### src/rtl/neuron_accumulator.sv
// Single-neuron dot-product stage: accumulates bias + sum(x*w) over N_INPUTS streamed
// float pairs and offers the pre-activation sum on a valid/ready port.
module neuron_accumulator #(
  parameter int N_INPUTS = 4
) (
  input  logic        clk,
  input  logic        rst,
  input  logic        start,
  input  logic [31:0] bias,
  input  logic        in_valid,
  output logic        in_ready,
  input  logic [31:0] x,
  input  logic [31:0] w,
  output logic        out_valid,
  input  logic        out_ready,
  output logic [31:0] result,
  output logic        busy
);
  localparam int CW = $clog2(N_INPUTS + 1);
  localparam logic [1:0] S_IDLE  = 2'd0;
  localparam logic [1:0] S_ACCUM = 2'd1;
  localparam logic [1:0] S_DONE  = 2'd2;
  localparam logic [CW-1:0] LAST = CW'(N_INPUTS - 1);
  localparam logic [31:0] QNAN = 32'h7FC00000;

  // Shared single-precision multiply: round-to-nearest-even, denormal inputs/outputs as signed zero.
  function automatic logic [31:0] fmul(input logic [31:0] a, input logic [31:0] b);
    logic               s;
    logic [47:0]        p;
    logic [24:0]        m;
    logic signed [10:0] e;
    logic               g, st, a_zero, b_zero, a_inf, b_inf, a_nan, b_nan;
    s      = a[31] ^ b[31];
    a_zero = (a[30:23] == 8'h00);
    b_zero = (b[30:23] == 8'h00);
    a_inf  = (a[30:23] == 8'hFF) && (a[22:0] == 23'h0);
    b_inf  = (b[30:23] == 8'hFF) && (b[22:0] == 23'h0);
    a_nan  = (a[30:23] == 8'hFF) && (a[22:0] != 23'h0);
    b_nan  = (b[30:23] == 8'hFF) && (b[22:0] != 23'h0);
    p = 48'h0; m = 25'h0; e = 11'sd0; g = 1'b0; st = 1'b0;
    if (a_nan || b_nan || (a_inf && b_zero) || (b_inf && a_zero)) begin
      fmul = QNAN;
    end else if (a_inf || b_inf) begin
      fmul = {s, 8'hFF, 23'h0};
    end else if (a_zero || b_zero) begin
      fmul = {s, 31'h0};
    end else begin
      p = {24'h0, 1'b1, a[22:0]} * {24'h0, 1'b1, b[22:0]};
      e = $signed({3'b000, a[30:23]}) + $signed({3'b000, b[30:23]}) - 11'sd127;
      if (p[47]) begin
        m = {1'b0, p[47:24]}; g = p[23]; st = |p[22:0]; e = e + 11'sd1;
      end else begin
        m = {1'b0, p[46:23]}; g = p[22]; st = |p[21:0];
      end
      if (g && (st || m[0])) m = m + 25'd1;
      if (m[24]) begin m = m >> 1; e = e + 11'sd1; end
      if (e >= 11'sd255)    fmul = {s, 8'hFF, 23'h0};
      else if (e <= 11'sd0) fmul = {s, 31'h0};
      else                  fmul = {s, e[7:0], m[22:0]};
    end
  endfunction

  // Shared single-precision add: guard/round/sticky alignment, exact cancellation gives +0.
  function automatic logic [31:0] fadd(input logic [31:0] a, input logic [31:0] b);
    logic [31:0]        big, sml;
    logic [26:0]        mb, ms;
    logic [27:0]        sum;
    logic [7:0]         d;
    logic signed [10:0] e;
    logic [24:0]        m;
    logic               sticky, a_zero, b_zero, a_inf, b_inf, a_nan, b_nan;
    a_zero = (a[30:23] == 8'h00);
    b_zero = (b[30:23] == 8'h00);
    a_inf  = (a[30:23] == 8'hFF) && (a[22:0] == 23'h0);
    b_inf  = (b[30:23] == 8'hFF) && (b[22:0] == 23'h0);
    a_nan  = (a[30:23] == 8'hFF) && (a[22:0] != 23'h0);
    b_nan  = (b[30:23] == 8'hFF) && (b[22:0] != 23'h0);
    big = a; sml = b; mb = 27'h0; ms = 27'h0; sum = 28'h0; d = 8'h0;
    e = 11'sd0; m = 25'h0; sticky = 1'b0;
    if (a_nan || b_nan || (a_inf && b_inf && (a[31] != b[31]))) begin
      fadd = QNAN;
    end else if (a_inf) begin
      fadd = a;
    end else if (b_inf) begin
      fadd = b;
    end else if (a_zero && b_zero) begin
      fadd = {a[31] & b[31], 31'h0};
    end else if (a_zero) begin
      fadd = b;
    end else if (b_zero) begin
      fadd = a;
    end else begin
      if (a[30:0] < b[30:0]) begin big = b; sml = a; end
      d  = big[30:23] - sml[30:23];
      mb = {1'b1, big[22:0], 3'b000};
      ms = {1'b1, sml[22:0], 3'b000};
      if (d >= 8'd27) begin
        sticky = 1'b1; ms = 27'h0;
      end else begin
        sticky = |(ms & ((27'h1 << d) - 27'h1)); ms = ms >> d;
      end
      ms[0] = ms[0] | sticky;
      sum = (big[31] == sml[31]) ? ({1'b0, mb} + {1'b0, ms}) : ({1'b0, mb} - {1'b0, ms});
      e   = $signed({3'b000, big[30:23]});
      if (sum == 28'h0) begin
        fadd = 32'h0;
      end else begin
        if (sum[27]) begin sum = {1'b0, sum[27:2], sum[1] | sum[0]}; e = e + 11'sd1; end
        for (int i = 0; i < 26; i++) begin
          if (!sum[26]) begin sum = sum << 1; e = e - 11'sd1; end
        end
        m = {1'b0, sum[26:3]};
        if (sum[2] && ((|sum[1:0]) || m[0])) m = m + 25'd1;
        if (m[24]) begin m = m >> 1; e = e + 11'sd1; end
        if (e >= 11'sd255)    fadd = {big[31], 8'hFF, 23'h0};
        else if (e <= 11'sd0) fadd = {big[31], 31'h0};
        else                  fadd = {big[31], e[7:0], m[22:0]};
      end
    end
  endfunction

  logic [1:0]    r_state;
  logic [31:0]   r_acc;
  logic [CW-1:0] r_count;
  logic [31:0]   w_prod;
  logic [31:0]   w_sum;

  assign w_prod = fmul(x, w);
  assign w_sum  = fadd(r_acc, w_prod);

  // Control FSM, running sum and pair counter; start only matters in IDLE.
  always_ff @(posedge clk) begin
    if (rst) begin
      r_state <= S_IDLE;
      r_acc   <= 32'h0;
      r_count <= '0;
    end else begin
      case (r_state)
        S_IDLE: begin
          if (start) begin
            r_acc   <= bias;
            r_count <= '0;
            r_state <= S_ACCUM;
          end
        end
        S_ACCUM: begin
          if (in_valid) begin
            r_acc   <= w_sum;
            r_count <= r_count + CW'(1);
            if (r_count == LAST) r_state <= S_DONE;
          end
        end
        S_DONE: begin
          if (out_ready) r_state <= S_IDLE;
        end
        default: r_state <= S_IDLE;
      endcase
    end
  end

  assign in_ready  = (r_state == S_ACCUM);
  assign out_valid = (r_state == S_DONE);
  assign busy      = (r_state != S_IDLE);
  assign result    = (r_state == S_DONE) ? r_acc : 32'h0;

endmodule

### config.mk
export PLATFORM = ihp-sg13g2
export DESIGN_NAME = neuron_accumulator
export DESIGN_NICKNAME = d
export VERILOG_FILES = /design/src/rtl/neuron_accumulator.sv
export SDC_FILE = /design/constraint.sdc
export NUM_CORES = 2
export LEC_CHECK = 0
export BUFFER_PORTS_ARGS = -buffer_cell sg13g2_buf_2
export CORE_MARGIN = 18
export CORE_UTILIZATION = 60
export DETAILED_ROUTE_END_ITERATION = 10
export GPL_ROUTABILITY_DRIVEN = 1
export PLACE_DENSITY = 0.75
export SLEW_MARGIN = 0
export SYNTH_ARGS = -nofsm -noshare
export SYNTH_HDL_FRONTEND = slang
export SYNTH_SLANG_ARGS = --single-unit
### constraint.sdc
create_clock -name clk -period 15.09 [get_ports clk]
set_input_delay 0 -clock clk [delete_from_list [all_inputs] [get_ports clk]]
set_output_delay 0 -clock clk [all_outputs]
set_load 0.005 [all_outputs]
==> metrics list <==
* Outcome: finished clean
- Min-delay worst type: in -> reg
* Critical path's largest stage delay: 320 ps
- Total wirelength of the detailed-routed design: 327000 microns
- The synthesized netlist occupies a cell area of 120000 sq um.
- In the global route stage, overall resource usage came out at 0.163.
* Crit-path max FO: 8
- R2r startpoint: r_acc[0]
- Critical Path Most Common Cell: buf_1
* I/O Pins: 136
- Of the available clock period, the critical path in the final layout requires 0.983.
- In the final layout, the share of cells above drive strength 1 is 0.0855.
- Register-to-Register Path Depth: 77
* Slack of the worst reg-to-reg path: 4030 ps
- Post-synthesis xor/xnor area fraction: 0.146
- After synthesis, the largest family of logic cells by area is simple AND/OR/NAND/NOR gates.
* Critical path startpoint category: input port
- Summing all flip-flop and latch instances after layout gives 1810 sq um.
* RR Endpoint: r_acc[20]
* Number of nets in the final layout: 11600
- Static timing analysis puts the maximum clock frequency at 67.4 MHz.
- In this run, synthesis produced a sequential element count of 37.
- The worst hold path was traced through 4 stages.
* Worst min-delay path endpoint: r_state[1]
* Post-synthesis share of cell area spent on and, or, nand and nor gates: 0.356
- The routed design could run at a clock period as short as 14830 ps.
- Maximum number of pins on one net before global-route repair: 9
- WL Metal3: 131000 microns
* Max Buffers Root-to-Sink: 2
- Wire segments on Metal4 add up to 56000 microns in the final route.
- Final weighted congestion in routability-driven placement: 0.659
- Most instantiated flip-flop cell in the synthesis netlist: dfrbpq_1
* Half-perimeter wire length of the detailed placement result: 266000 microns
- Final Hold Vio Count: 0
- The floorplan step defined a die boundary enclosing 233000 sq um.
- The total count of max-transition violations in the final report came to 0.
- Quantity of hold-fixing buffers added after cts: 0
* Well-tap cell count: 0
- Setup violations remaining at the end of the flow were counted as 0.
* Post-synthesis cell count: 11300
- After clock tree synthesis, the clock-pin slew on the worst setup and hold paths is 30 ps.
- In this run the tightest slew margin relative to its limit is 0.710.
- The critical path is of the in -> reg type.
- Unique cell type count in the Yosys netlist: 47
- Pre-antenna DRT Iters: 5
* Number of max-fanout violations in the final report: 0
* Area occupied by multi-input gates: 96200 sq um
- Among all stages on the critical path, the largest delay is contributed by a221oi_1.
- Worst slew pin tran: 727 ps
- The H-tree was split into 3 levels.
* Worst hold slack across all endpoints: 56.9 ps
- The count of buffers added on input and output ports is 135.
- The total overflow left after global routing is 0.
- Number of global-route vias before repair: 71900
- Fin Clk Skew: 3.47 ps
- Once detail routing completed, the nets flagged for antenna violations numbered 0.
- Synthesized-area fraction occupied by ao, oa, aoi and oai cells: 0.257
- For this run, the number of Yosys warnings is 1.
- Area of the core region: 197000 sq um
- In this run the most critical hold path is launched from out_ready.
- 0 antenna diodes ended up in the layout.
- For this block, wires on Metal2 add up to 136000 microns.
- Wire length of the first global-routing pass: 476000 microns
- Row count: 117
- Dividing the detail-routed wire length by the instance count gives 28.4 microns.
- Floorplan die height: 483 microns
* DRC violation count after routing: 0
* Number of buffers created by CTS: 9
- TritonCTS built the clock tree.
- Clock latency on the worst-skew pair, taken at its later pin, is 170 ps.
- The worst setup path is captured at a flip-flop.
* P&R area growth vs syn: -2.34%
- Initial Util: 0.607
- Overall die width: 483 microns
- The root buffer cell chosen for the clock tree is buf_16.
- Of the post-synthesis cell area, the part taken by muxes is 0.0349.
- The detailed router finished its first iteration with 9776 violations.
- Required arrival time at the worst endpoint: 15100 ps
- Of the synthesized area, sequential elements account for 0.0151.
* Crit path arrival time: 14840 ps
* Synthesized area divided by synthesized cell count: 10.6 sq um
* Antenna violations before repair: 0
- For this block, the via count after detailed routing is 85000.
- Number of sinks on the clock net: 37
- Dividing the detail-routed via count by the number of cells gives 7.37.
- Counting the fill cells in the layout gives 11400.
* Number of max-cap violations: 0
[per-stage QoR]
stage	util	worst slack (ps)	std cells	instance area [sq um]	TNS, ps
after floorplan	-	1690	11300	120000	0
after global placement	0.551	-647	10800	109000	-15350
after detailed placement	0.551	-1240	10800	109000	-33110
after CTS	0.558	0.760	10900	110000	0
after global routing	0.593	-468	11500	117000	-10440
final	0.593	259	11500	117000	0
[cells by family after synthesis]
kind of cell,after synthesis
AND/OR/NAND/NOR,4761
AO/OA/AOI/OAI,2945
buffers and inverters,2143
XOR/XNOR,1205
multiplexers,216
flip-flops,37
other,1
[cell usage in the layout, fill, tap and decap left out, types with 20 or more instances in the layout]
cell type  count
and2_1       323
nand3b_1      84
o21ai_1     1075
or2_1        230
and3_1        97
nor4_1       112
dfrbpq_1      37
nor3_2        51
a221oi_1     322
nor4_2        51
inv_1        299
nor2_1       764
and4_1        78
a21oi_2       95
buf_4         59
and3_2        28
nand4_1      285
nor2b_1      123
or3_1         91
buf_2        466
a21o_2        20
mux2_1       192
a21o_1       391
a21oi_1      722
buf_1       1448
nand2b_1     247
xor2_1       342
or4_1         56
a22oi_1      320
nand2_2       44
tiehi         37
nor2_2        52
nand2_1     1299
nor3_1       295
nand3_1      406
buf_8         38
xnor2_1      863
[worst max-delay path by stage]
| stage | slack, ps | depth (start not counted) | start | end |
|---|---|---|---|---|
| 2_1_floorplan | 1690 | 123 | x[10] | r_acc[6] |
| 4_1_cts | 0.8 | 99 | w[11] | r_acc[11] |
| 5_1_grt | -470 | 113 | x[9] | r_acc[15] |
| 6_report | 260 | 110 | w[12] | r_acc[20] |
| 3_5_place_dp | -1240 | 88 | x[12] | r_acc[21] |
| 3_3_place_gp | -650 | 90 | x[1] | r_acc[12] |
[state kept, by name, indices dropped and copies added, names as in the netlist]
name     count
r_count      3
r_acc       32
r_state      2
[cells in the mapped netlist, types with 133 or more instances]
| library cell | instances | share of area |
|---|---|---|
| mux2_1 | 201 | 0.030 |
| xnor2_1 | 863 | 0.10 |
| buf_2 | 419 | 0.032 |
| buf_1 | 830 | 0.050 |
| inv_1 | 300 | 0.014 |
| nand2b_1 | 256 | 0.019 |
| o21ai_1 | 1075 | 0.081 |
| nor2_1 | 791 | 0.048 |
| xor2_1 | 342 | 0.041 |
| nor4_1 | 133 | 0.012 |
| nand4_1 | 285 | 0.026 |
| and2_1 | 330 | 0.025 |
| a221oi_1 | 322 | 0.039 |
| buf_8 | 241 | 0.048 |
| nor3_1 | 328 | 0.025 |
| buf_4 | 311 | 0.038 |
| nand3_1 | 406 | 0.031 |
| a21o_1 | 405 | 0.043 |
| or2_1 | 235 | 0.018 |
| a22oi_1 | 320 | 0.029 |
| a21oi_1 | 778 | 0.059 |
| nand2_1 | 1320 | 0.080 |
[per-layer routing]
metal   GRT usage  vias to the layer above  share of wire
Metal1          -                    38900              -
Metal2      0.389                    38100           0.42
Metal5    0.00230                        -          0.012
Metal3      0.242                     7567           0.40
Metal4     0.0379                      448           0.17
[worst max-delay path: cells and delay by family]
kind / cells / cell delay, ps
AO/OA/AOI/OAI: 35 / 5030
multiplexers: 2 / 320
AND/OR/NAND/NOR: 33 / 4740
XOR/XNOR: 4 / 710
buffers and inverters: 36 / 3980
[final cells by class]
cell class | instances | area share
Clock inverter | 3 | 0.000140
Sequential cell | 37 | 0.0155
Timing Repair Buffer | 2011 | 0.141
Multi-Input combinational cell | 9127 | 0.823
Tie cell | 37 | 0.00230
Inverter | 314 | 0.0149
Clock buffer | 9 | 0.00349
[what timing repair did]
action | 4_1_cts | 5_1_grt
resized for setup | 19 | 440
setup buffers | 120 | 644
gates cloned | 0 | 0
endpoints found under the setup margin | 31 | 32
pin swaps | 60 | 483
Power is not shown: default switching activity piles up to over one toggle a cycle in this logic, so the estimate is an artifact.
